File: config.mk
export PLATFORM = ihp-sg13g2
export DESIGN_NAME = fp_add_wb_queue
export DESIGN_NICKNAME = d
export VERILOG_FILES = /design/src/rtl/fp_pkg.sv /design/src/rtl/fp_classify.sv /design/src/rtl/fp_add_wb_queue.sv
export SDC_FILE = /design/constraint.sdc
export NUM_CORES = 1
export LEC_CHECK = 0
export BUFFER_PORTS_ARGS = -buffer_cell sg13g2_buf_2
export CAP_MARGIN = 0
export CORE_ASPECT_RATIO = 1.25
export CORE_MARGIN = 20
export CORE_UTILIZATION = 40
export CTS_CLUSTER_SIZE = 8
export DETAILED_ROUTE_END_ITERATION = 10
export SKIP_CTS_REPAIR_TIMING = 1
export SLEW_MARGIN = 20
export SYNTH_ARGS = -nofsm -noshare
export SYNTH_HDL_FRONTEND = slang
export SYNTH_SLANG_ARGS = --single-unit
File: constraint.sdc
create_clock -name clk -period 1.5 [get_ports clk]
set_input_delay 0.45 -clock clk [delete_from_list [all_inputs] [get_ports clk]]
set_output_delay 0.45 -clock clk [all_outputs]
set_load 0.01 [all_outputs]
File: src/rtl/fp_pkg.sv
// rtl/fp_pkg.sv - shared IEEE-754 double field widths and result-flag layout
package fp_pkg;

  localparam int EXP_W = 11;
  localparam int MAN_W = 52;
  localparam int DBL_W = 64;
  localparam int FLAG_W = 4;

  localparam logic [EXP_W-1:0] EXP_ALL_ONES = '1;

  localparam int FLAG_SPECIAL = 3;
  localparam int FLAG_ZERO    = 2;
  localparam int FLAG_DENORM  = 1;
  localparam int FLAG_NEG     = 0;

endpackage

File: src/rtl/fp_classify.sv
// rtl/fp_classify.sv - combinational double classifier: {special, zero, denorm, neg}
module fp_classify
  import fp_pkg::*;
(
  input  logic [DBL_W-1:0]  result,
  output logic [FLAG_W-1:0] flags
);

  logic [EXP_W-1:0] exp_f;
  logic [MAN_W-1:0] man_f;

  assign exp_f = result[DBL_W-2 -: EXP_W];
  assign man_f = result[MAN_W-1:0];

  // Any all-ones exponent counts as special; the adder never emits a finite value there.
  always_comb begin
    flags               = '0;
    flags[FLAG_SPECIAL] = (exp_f == EXP_ALL_ONES);
    flags[FLAG_ZERO]    = (exp_f == '0) && (man_f == '0);
    flags[FLAG_DENORM]  = (exp_f == '0) && (man_f != '0);
    flags[FLAG_NEG]     = result[DBL_W-1];
  end

endmodule

File: src/rtl/fp_add_wb_queue.sv
// rtl/fp_add_wb_queue.sv - in-order result queue between the FP adder and the register-file write port
module fp_add_wb_queue
  import fp_pkg::*;
#(
  parameter int DEPTH = 4,
  parameter int TAG_W = 5
) (
  input  logic                       clk,
  input  logic                       rst,
  input  logic                       flush,
  input  logic                       in_valid,
  output logic                       in_ready,
  input  logic [DBL_W-1:0]           in_result,
  input  logic [TAG_W-1:0]           in_tag,
  output logic                       wb_valid,
  input  logic                       wb_ready,
  output logic [DBL_W-1:0]           wb_data,
  output logic [TAG_W-1:0]           wb_tag,
  output logic [FLAG_W-1:0]          wb_flags,
  output logic [$clog2(DEPTH+1)-1:0] count,
  output logic                       sticky_special
);

  localparam int PTR_W = $clog2(DEPTH);
  localparam int CNT_W = $clog2(DEPTH+1);

  logic [DBL_W-1:0]  mem_data  [DEPTH];
  logic [TAG_W-1:0]  mem_tag   [DEPTH];
  logic [FLAG_W-1:0] mem_flags [DEPTH];

  logic [PTR_W-1:0] wr_ptr_q, wr_ptr_d;
  logic [PTR_W-1:0] rd_ptr_q, rd_ptr_d;
  logic [CNT_W-1:0] count_q, count_d;
  logic             sticky_q, sticky_d;

  logic [FLAG_W-1:0] in_flags;
  logic              push, pop, push_en;

  fp_classify u_classify (
    .result (in_result),
    .flags  (in_flags)
  );

  // Gating on rst keeps the producer stalled while the queue is held in reset.
  assign in_ready = !rst && (count_q < CNT_W'(DEPTH));
  assign wb_valid = (count_q != '0);
  assign push     = in_valid && in_ready;
  assign pop      = wb_valid && wb_ready;
  assign push_en  = push && !flush;

  always_comb begin
    wr_ptr_d = wr_ptr_q;
    rd_ptr_d = rd_ptr_q;
    count_d  = count_q;
    sticky_d = sticky_q;
    if (flush) begin
      wr_ptr_d = '0;
      rd_ptr_d = '0;
      count_d  = '0;
      sticky_d = 1'b0;
    end else begin
      if (push) begin
        wr_ptr_d = wr_ptr_q + 1'b1;
        if (in_flags[FLAG_SPECIAL]) sticky_d = 1'b1;
      end
      if (pop) rd_ptr_d = rd_ptr_q + 1'b1;
      if (push && !pop)      count_d = count_q + 1'b1;
      else if (pop && !push) count_d = count_q - 1'b1;
    end
  end

  always_ff @(posedge clk or posedge rst) begin
    if (rst) begin
      wr_ptr_q <= '0;
      rd_ptr_q <= '0;
      count_q  <= '0;
      sticky_q <= 1'b0;
    end else begin
      wr_ptr_q <= wr_ptr_d;
      rd_ptr_q <= rd_ptr_d;
      count_q  <= count_d;
      sticky_q <= sticky_d;
    end
  end

  // Storage is deliberately unreset; validity is tracked by count alone.
  always_ff @(posedge clk) begin
    if (push_en) begin
      mem_data[wr_ptr_q]  <= in_result;
      mem_tag[wr_ptr_q]   <= in_tag;
      mem_flags[wr_ptr_q] <= in_flags;
    end
  end

  assign wb_data        = wb_valid ? mem_data[rd_ptr_q]  : '0;
  assign wb_tag         = wb_valid ? mem_tag[rd_ptr_q]   : '0;
  assign wb_flags       = wb_valid ? mem_flags[rd_ptr_q] : '0;
  assign count          = count_q;
  assign sticky_special = sticky_q;

endmodule

==> results.md, run 1 <==
- Register area share after synthesis: 56.2%
- Cells after Synth: 895
- Worst path slowest cell: mux4_1
- Tapcell count: 0
- Post-DR wirelength/cell: 33.5 µm
- F_max: 616 MHz
- Global-route wire length before repair: 73100 µm
- Maximum clock path buffer count: 3
- # diodes: 0
- WS Path Type: flip-flop to output pin
- Clock Sink Count: 296
- H-tree levels: 3
- Routed vias: 8313
- Crit path to: wb_data[42]
- Hold/Removal Path Class: flip-flop to flip-flop
- Clock latency on the worst-skew pair: 260 ps
- Area post-placement: 0.0296 mm²
- Pin count of the biggest net entering global routing: 9
- Worst setup path start: rd_ptr_q[0]$_DFFE_PP0P_
- DR vias/cell: 5.68
- Full die area: 0.0866 mm²
- VDD IR max: 33.5 mV
- # IOs: 153
- Max-slew violations: 0
- Gr ovfl total: 0
- Overall power: 0.0228 W
- Status: finished with violations
- Fin area: 0.0323 mm²
- Rel. slew slack: 90.9%
- Dpl cells: 1404
- Port buffer count: 152
- RSZ-0062 raised after global routing: true
- Row Count: 74
- HP Start: sticky_special$_DFFE_PP0P_
- DRC Markers: 0
- FF-to-FF End: mem_tag[3][3]$_DFFE_PP_
- CTS buffer count: 46
- Die Width: 267 µm
- Flop2flop setup slack: 170 ps
- Synth warnings: 1
- Period utilization: 108%
- Drt first-iter violations: 250
- Failing checks: setup timing
- Clk Tree Root Cell: buf_16
- GPL Wtd Cong: 0.552
- Syn Area/Cell: 28.8 µm²
- Leak: 2220 nW
- Clk slew on worst S/H paths: 20 ps
- CTS tree: built
- Initial Util: 40.7%
- CP max FO: 8
- Crit path DAT: 1170 ps
- Setup violations, final: 70
- Core Util, Final: 50.8%
- Largest stage delay, worst path: 240 ps
- Final WS setup: -122 ps
- Cell area after synthesis: 0.0258 mm²
- Max cap viols: 0
- GRT Total Usage: 7.33%
- Initial antenna violation count: 0
- Layout area overhead: 24.9%
- Critical path, cell by cell: buf_8 -> buf_8 -> mux4_1 -> and2_1 -> buf_2
- Routed Antenna Nets: 0
- Share of layout cells above drive strength 1: 21.9%
- Fin. Hold Viols: 0
- Core box area: 0.0635 mm²
- Startpoint type of the worst setup path: flip-flop
- Layout Nets: 1536
- Yosys reg bits: 296
- Reg2reg start: count[2]$_DFFE_PP0P_
- Number of global-route vias before repair: 9462
- Fin crit period: 1620 ps
- Post-DP HPWL: 38300 µm
- Netlist cell types: 31
- Final hold slack: 288 ps
- Post-Layout Cell Count: 1463
- PwrDens: 706 mW/mm²
- Post-Route WL: 49000 µm
- Max-fanout violation count: 0
- Most used cell, CP: buf_8
- CP required: 1050 ps
- Crit. End Element: output pin
- Slew @ Worst Pin: 229 ps
- Reg2Reg Depth: 8
- 1st-pass router iterations: 4
- Die Y: 324 µm
- Fin Clk Skew: 4.60 ps
[state kept, by name (all words and copies together) (netlist names)]
register        cells
mem_tag            20
mem_flags          16
wr_ptr_q            2
mem_data          252
count               3
rd_ptr_q            2
sticky_special      1
[power by group]
part / switching (W) / total [W] / internal [W]
combinational: 0.000936 / 0.00263 / 0.00169
sequential: 0.000473 / 0.0130 / 0.0125
clock: 0.00235 / 0.00710 / 0.00475
[per-layer routing]
metal,global-route usage (%),vias to the layer above,wire length [µm]
Metal5,0,-,0
Metal4,0,0,76
Metal3,12.0,21,22200
Metal2,17.9,3833,26700
Metal1,-,4459,-
[critical path, delay by kind of cell, from the launching register on]
family | cells | cell delay (ps)
buf+inv | 3 | 330
mux | 1 | 240
flops | 1 | 220
simple gates | 1 | 110
[synthesized netlist by cell type, drive strengths merged]
cell    instances  area share, %
o21ai          20           0.70
nor2            8           0.25
inv             8           0.27
a21oi           2          0.070
or3             1          0.049
nand3          11           0.39
mux4           72             11
or4             2           0.11
xor2            1          0.056
nand4           6           0.25
buf            80            7.3
nor3            4           0.14
or2             1          0.035
mux2          280             20
and3            2          0.098
a221oi          2           0.11
and4            1          0.056
nand2           4           0.14
nor4           17           0.76
and2           73            2.6
tiehi           1          0.028
xnor2           3           0.17
dfrbpq        296             56
[cell families after synthesis]
kind of cell,share of synthesized area (%)
AND/OR/NAND/NOR,4.85
buffers and inverters,7.54
XOR/XNOR,0.225
multiplexers,30.3
flip-flops,56.2
other,0.0281
AO/OA/AOI/OAI,0.886
[placed cells by master (no fill, tap or decap), types with 11 or more instances in the layout]
master,count
nor4_1,16
buf_1,57
buf_4,27
nand3_1,11
tiehi,288
o21ai_1,20
buf_8,42
mux4_1,72
and2_1,68
buf_2,172
dfrbpq_1,293
mux2_1,280
buf_16,63
[final cells by class]
type	count	area, µm²
Timing Repair Buffer	312	3990
Tie cell	288	2090
Fill cell	3354	31300
Inverter	8	68.9
Clock buffer	49	2220
Multi-Input combinational cell	510	9370
Sequential cell	296	14500
[worst min path at each step]
stage,depth (start not counted),slack [ps],end
final,2,290,sticky_special$_DFFE_PP0P_
after global routing,2,310,sticky_special$_DFFE_PP0P_
after global placement,2,280,sticky_special$_DFFE_PP0P_
after floorplan,2,270,mem_flags[1][1]$_DFFE_PP_
after detailed placement,2,290,sticky_special$_DFFE_PP0P_
after CTS,2,290,sticky_special$_DFFE_PP0P_
[per-stage QoR]
stage | setup WS [ps] | setup TNS (ps)
after floorplan | 44.8 | 0
after global placement | -109 | -18310
after global routing | -203 | -11410
after CTS | -299 | -15280
after detailed placement | -121 | -19880
final | -122 | -4750
Note: power is estimated with default switching activity, not from simulation.
==> run 2, diff against run 1 <==
CORE_UTILIZATION = 35   (was 40)
==> run 2 against run 1 <==
The run still ends with setup timing unresolved. Total power increased by 0.79%. Via count increased by 0.99%. Fmax decreased by 0.62%. Routed wire length increased by 2.6%. Clock power increased by 0.7%. Sequential cell count unchanged. Cell count increased by 1.2%. Core utilization decreased by 5.6 points. Critical path type unchanged. Critical endpoint is now wb_data[24]. Largest cell class unchanged. Largest power group unchanged.
==> results.md, run 2 (same netlist as run 1, synthesis figures left out) <==
- Status: finished with violations
- Failing checks: setup timing
- Crit. End Element: output pin
- DR vias/cell: 5.67 (-0.24%)
- Post-Route WL: 50300 µm (+2.6%)
- Tapcell count: 0 (unchanged)
- CP required: 1050 ps (about the same)
- Crit path DAT: 1180 ps (about the same)
- Clock latency on the worst-skew pair: 270 ps (about the same)
- Routed vias: 8395 (+0.99%)
- Layout Nets: 1554 (+1.2%)
- Port buffer count: 152 (unchanged)
- Dpl cells: 1418 (+1.0%)
- Clk Tree Root Cell: buf_16
- Most frequent cells in the layout: dfrbpq_1, tiehi, mux2_1, buf_2, mux4_1
- # IOs: 153 (unchanged)
- Setup violations, final: 73 (+4.3%)
- Fin crit period: 1630 ps (+10.1 ps)
- Metal4 wire len: 430 µm (+470%)
- Leak: 2750 nW (+24%)
- Reg2reg start: count[2]$_DFFE_PP0P_
- Post-DR wirelength/cell: 33.9 µm (+1.4%)
- VDD IR max: 10.5 mV (-69%)
- DRC Markers: 0 (unchanged)
- WL Metal3: 23200 µm (+4.2%)
- Top reg by flops: mem_data
- Period utilization: 109% (+0.68 points)
- Initial antenna violation count: 0 (unchanged)
- Rel. slew slack: 90.2% (-0.65 points)
- Reg2Reg Depth: 9 (+1)
- Die Width: 283 µm (+5.9%)
- Max cap viols: 0 (unchanged)
- Area post-placement: 0.0296 mm² (+0.21%)
- HP Start: sticky_special$_DFFE_PP0P_
- Core box area: 0.0724 mm² (+14%)
- WS Path Type: flip-flop to output pin
- Clk slew on worst S/H paths: 30 ps (about the same)
- Gr ovfl total: 0 (unchanged)
- Post-DP HPWL: 39100 µm (+2.2%)
- Global-route wire length before repair: 73900 µm (+1.1%)
- Drt first-iter violations: 273 (+9.2%)
- Maximum clock path buffer count: 3 (unchanged)
- Overall power: 0.0229 W (+0.79%)
- CTS tree: built
- Initial Util: 35.7% (-5.0 points)
- RSZ-0062 raised after global routing: true
- Row Count: 79 (+6.8%)
- Slew @ Worst Pin: 245 ps (+16.3 ps)
- H-tree levels: 3 (unchanged)
- Number of global-route vias before repair: 9475 (+0.14%)
- Max-slew violations: 0 (unchanged)
- Commonest non-fill, non-tap cell in the layout: dfrbpq_1
- WL Metal2: 26700 µm (about the same)
- Fin. Hold Viols: 0 (unchanged)
- GRT Total Usage: 6.74% (-0.58 points)
- Die Y: 344 µm (+6.1%)
- Full die area: 0.0972 mm² (+12%)
- CTS buffer count: 46 (unchanged)
- PwrDens: 702 mW/mm² (-0.57%)
- Fin area: 0.0327 mm² (+1.4%)
- Share of layout cells above drive strength 1: 21.9% (+0.072 points)
- Startpoint type of the worst setup path: flip-flop
- CP max FO: 8 (unchanged)
- Largest stage delay, worst path: 240 ps (about the same)
- Max reg flops: 252 (unchanged)
- Post-Layout Cell Count: 1481 (+1.2%)
- GPL Wtd Cong: 0.516 (-6.6%)
- Fin Clk Skew: 4.49 ps (-0.113 ps)
- Critical path, cell by cell: buf_16 -> buf_16 -> buf_2 -> mux4_1 -> and2_1 -> buf_2
- Hold Path End: sticky_special$_DFFE_PP0P_
- Dpl ws: -198 ps (-77.3 ps)
- Worst path slowest cell: mux4_1
- Max-fanout violation count: 0 (unchanged)
- FF-to-FF End: mem_data[3][22]$_DFFE_PP_
- Layout area overhead: 26.6%
- # diodes: 0 (unchanged)
- Routed Antenna Nets: 0 (unchanged)
- Clock Sink Count: 296 (unchanged)
- Largest registers: mem_data (252), mem_tag (20), mem_flags (16)
- Pin count of the biggest net entering global routing: 9 (unchanged)
- Hold/Removal Path Class: flip-flop to flip-flop
- Hold path depth: 2 (unchanged)
- Final WS setup: -132 ps (-10.1 ps)
- Flop2flop setup slack: 130 ps (-40 ps)
- F_max: 613 MHz (-0.62%)
- 1st-pass router iterations: 4 (unchanged)
-- run 2: metal layers --
layer   vias up  share of wire [%]  global-route usage [%]
Metal5        -                  0                       0
Metal2     3840                 53                    16.0
Metal1     4495                  -                       -
Metal3       60                 46                    11.4
Metal4        0               0.86                       0
-- run 2: how the worst max path moves through the flow --
| stage | from | end | slack (ps) | cells past startpoint |
|---|---|---|---|---|
| finish | rd_ptr_q[0]$_DFFE_PP0P_ | wb_data[24] | -130 | 6 |
| global placement | in_result[12] | mem_flags[2][2]$_DFFE_PP_ | -130 | 6 |
| floorplan | rd_ptr_q[0]$_DFFE_PP0P_ | wb_flags[0] | 40 | 6 |
| global route | rd_ptr_q[0]$_DFFE_PP0P_ | wb_data[42] | -260 | 6 |
| detailed placement | in_result[12] | mem_flags[0][2]$_DFFE_PP_ | -200 | 6 |
| CTS | rd_ptr_q[0]$_DFFE_PP0P_ | wb_data[57] | -290 | 5 |
-- run 2: cell type report --
class                           instances  area [µm²]
Inverter                                8        68.9
Sequential cell                       296       14500
Multi-Input combinational cell        510        9370
Timing Repair Buffer                  330        4430
Clock buffer                           49        2220
Fill cell                            4026       39700
Tie cell                              288        2090
-- run 2: power breakdown --
group | internal, W | switching, W
combinational | 0.00180 | 0.000967
clock | 0.00475 | 0.00240
sequential | 0.0125 | 0.000477
total | 0.0191 | 0.00384
-- run 2: stage by stage --
stage | util, % | hold WS (ps) | TNS, ps
final | 45.2 | 282 | -6090
after global routing | 45.2 | 309 | -13960
after CTS | 44.0 | 288 | -16460
after detailed placement | 40.9 | 280 | -18800
after global placement | 40.9 | 274 | -16750
after floorplan | - | 270 | 0
-- run 2: critical path, delay by kind of cell (launching register included) --
kind | cells | cell delay (ps)
simple gates | 1 | 80
buf+inv | 4 | 350
flops | 1 | 230
mux | 1 | 240
==> run 3, diff against run 2 <==
SYNTH_HIERARCHICAL = 1   (was not set)
==> run 3 against run 2 <==
The flow still finishes with violations (setup timing). Sequential cell count increased by 4. Clock skew rose by 1.2 ps. Critical path depth stayed put. Core utilization up 0.11 points. Critical endpoint is now wb_data[12].
==> results.md, run 3 <==
- Post-DP HPWL: 37600 µm (-3.8%)
- Maximum clock path buffer count: 3 (unchanged)
- H-tree levels: 3 (unchanged)
- Layout area overhead: 27.6%
- Number of global-route vias before repair: 9521 (+0.49%)
- # diodes: 0 (unchanged)
- Cell area after synthesis: 0.0255 mm² (-1.1%)
- Area post-placement: 0.0300 mm² (+1.4%)
- Initial antenna violation count: 0 (unchanged)
- Share of the synthesized area in the top cell type: 57.6% (+1.4 points)
- Comb pwr share: 12.3% (+0.3 points)
- RSZ-0062 raised after global routing: true
- Core box area: 0.0720 mm² (-0.59%)
- Failing checks: setup timing
- WS Path Type: flip-flop to output pin
- Reg area: 0.0147 mm² (+1.3%)
- Most frequent cells in the layout: dfrbpq_1, tiehi, mux2_1, buf_2, buf_1
- Yosys top cell by area: dfrbpq_1
- Netlist cell types: 31 (unchanged)
- Synth cell count leaders: dfrbpq_1, mux2_1, and2_1, mux4_1, buf_8
- Layout Nets: 1565 (+0.71%)
- DRC Markers: 0 (unchanged)
- GPL Wtd Cong: 0.528 (+2.3%)
- Clock power frac: 30.9% (-0.3 points)
- Fin Clk Skew: 5.72 ps (+1.22 ps)
- Seq pwr share: 56.8% (about the same)
- Most common cell in the netlist: dfrbpq_1
- Crit. End Element: output pin
- Leak: 2720 nW (-1.2%)
- Max-slew violations: 0 (unchanged)
- Total Neg Setup Slack: -4320 ps (+1770 ps)
- Clock latency on the worst-skew pair: 270 ps (about the same)
- Area of the multi-input gates: 0.00958 mm² (+2.2%)
- Final WS setup: -115 ps (+17.1 ps)
- Clk Tree Root Cell: buf_16
- Clk slew on worst S/H paths: 20 ps (about the same)
- Status: finished with violations
- Row Count: 79 (unchanged)
- 1st-pass router iterations: 4 (unchanged)
- Top cells by area, synth: dfrbpq_1, mux2_1, mux4_1, and2_1, buf_8
- Filler cell count: 4015 (-0.27%)
- Fin. Hold Viols: 0 (unchanged)
- Post-Route WL: 49200 µm (-2.2%)
- VDD IR max: 9.40 mV (-11%)
- Ys flop type: dfrbpq_1
- Share of layout cells above drive strength 1: 21.6% (-0.30 points)
- Routed vias: 8390 (-0.060%)
- Commonest non-fill, non-tap cell in the layout: dfrbpq_1
- Dpl cells: 1438 (+1.4%)
- Max-fanout violation count: 0 (unchanged)
- Largest registers: mem_data (256), mem_tag (20), mem_flags (16)
- Tapcell count: 0 (unchanged)
- Global-route wire length before repair: 73500 µm (-0.55%)
- Clock Sink Count: 300 (+1.4%)
- Post-Layout Cell Count: 1492 (+0.74%)
- F_max: 619 MHz (+1.1%)
- Full die area: 0.0963 mm² (-1.0%)
- Reg2Reg Depth: 7 (-2)
- Top reg by flops: mem_data
- Max reg flops: 256 (+1.6%)
- Fin crit period: 1620 ps (-17.1 ps)
- Syn Area/Cell: 29.1 µm² (+0.88%)
- CTS tree: built
- Cells after Synth: 877 (-2.0%)
- Slew @ Worst Pin: 227 ps (-18.3 ps)
- Core Util, Final: 45.3% (+0.11 points)
- Period utilization: 108% (-1.1 points)
- Dpl ws: -324 ps (-126 ps)
- Die Width: 282 µm (-0.49%)
- Die Y: 342 µm (-0.51%)
- Yosys reg bits: 300 (+1.4%)
- Startpoint type of the worst setup path: flip-flop
- DR vias/cell: 5.62 (-0.80%)
- Max cap viols: 0 (unchanged)
- CTS buffer count: 47 (+2.2%)
- Post-DR wirelength/cell: 33.0 µm (-2.9%)
- Register area share after synthesis: 57.6% (+1.4 points)
- Pin count of the biggest net entering global routing: 9 (unchanged)
- Hold/Removal Path Class: flip-flop to flip-flop
- Synth warnings: 4 (+3)
- Port buffer count: 152 (unchanged)
- Initial Util: 35.5% (-0.20 points)
- Int Pwr: 0.0193 W (+1.1%)
- Crit path DAT: 1170 ps (about the same)
- Rel. slew slack: 90.9% (+0.73 points)
- Switching Fraction: 16.9% (+0.13 points)
- CP max FO: 8 (unchanged)
- Sw power: 0.00392 W (+2.0%)
- Hold path depth: 2 (unchanged)
- Fin area: 0.0326 mm² (-0.36%)
- Drt first-iter violations: 332 (+22%)
- # IOs: 153 (unchanged)
- Gr ovfl total: 0 (unchanged)
- PwrDens: 713 mW/mm² (+1.6%)
- GRT Total Usage: 6.72% (-0.030 points)
- CP required: 1050 ps (about the same)
- Setup violations, final: 69 (-5.5%)
- Routed Antenna Nets: 0 (unchanged)
==> run 3: cell types whose count changed after synthesis, moves of 5 or more <==
cell / before / now
buf_8: 5 / 25
nand3_1: 11 / 4
nor4_1: 16 / 9
nor2_1: 6 / 11
o21ai_1: 20 / 3
buf_16: 31 / 8
buf_1: 31 / 12
nor4_2: 1 / 8
mux2_1: 280 / 291
==> run 3: kinds of logic (layout without fill, tap and decap cells) <==
logic type             Yosys count  after routing  synth area share (%)
AND/OR/NAND/NOR                127            127                  4.99
AO/OA/AOI/OAI                    9              9                 0.327
other                            1            292                0.0284
buffers and inverters           68            392                  4.96
XOR/XNOR                         5              5                 0.284
multiplexers                   367            367                  31.8
flip-flops                     300            300                  57.6
==> run 3: cell type report <==
cell class / count / area share (%)
Timing Repair Buffer: 338 / 12.0
Clock inverter: 1 / 0.0334
Clock buffer: 49 / 6.82
Tie cell: 292 / 6.51
Sequential cell: 300 / 45.1
Multi-Input combinational cell: 508 / 29.4
Inverter: 4 / 0.0668
==> run 3: power groups by stage <==
| stage | Sequential [W] | Combinational (W) | Clock [W] |
|---|---|---|---|
| floorplan | 0.0131 | 0.00194 | 0 |
| global placement | 0.0132 | 0.00276 | 0 |
| detailed placement | 0.0133 | 0.00278 | 0 |
| CTS | 0.0132 | 0.00281 | 0.00730 |
| global route | 0.0133 | 0.00310 | 0.00759 |
| finish | 0.0132 | 0.00285 | 0.00718 |
==> run 3: through the flow <==
step           total power (W)  hold slack (ps)
5_1_grt                 0.0240              324
3_3_place_gp            0.0160              280
3_5_place_dp            0.0161              283
2_1_floorplan           0.0150              287
4_1_cts                 0.0233              293
6_report                0.0232              290
==> run 3: per-layer routing <==
metal | GRT usage, % | wire [µm] | share of wire (%) | vias to the layer above
Metal1 | - | - | - | 4506
Metal2 | 17.0 | 27200 | 55 | 3837
Metal5 | 0 | 0 | 0 | -
Metal3 | 10.6 | 21600 | 44 | 47
Metal4 | 0 | 368 | 0.75 | 0
==> run 3: final timing paths <==
path | from | endpoint | slack [ps]
max in group asynchronous | rst | wr_ptr_q[1]$_DFFE_PP0P_ | 810
max reg2reg | count[2]$_DFFE_PP0P_ | mem_tag[3][3]$_DFFE_PP_ | 220
min | sticky_special$_DFFE_PP0P_ | sticky_special$_DFFE_PP0P_ | 290
min in group asynchronous | rst | rd_ptr_q[0]$_DFFE_PP0P_ | 670
min reg2reg | sticky_special$_DFFE_PP0P_ | sticky_special$_DFFE_PP0P_ | 290
max | rd_ptr_q[0]$_DFFE_PP0P_ | wb_data[12] | -120
==> run 3: worst max-delay path, cell delays in order (launching register included) <==
cell,delay (ps)
dfrbpq_2,200
buf_8,120
buf_16,100
buf_16,80
mux4_1,230
and2_1,80
buf_2,80
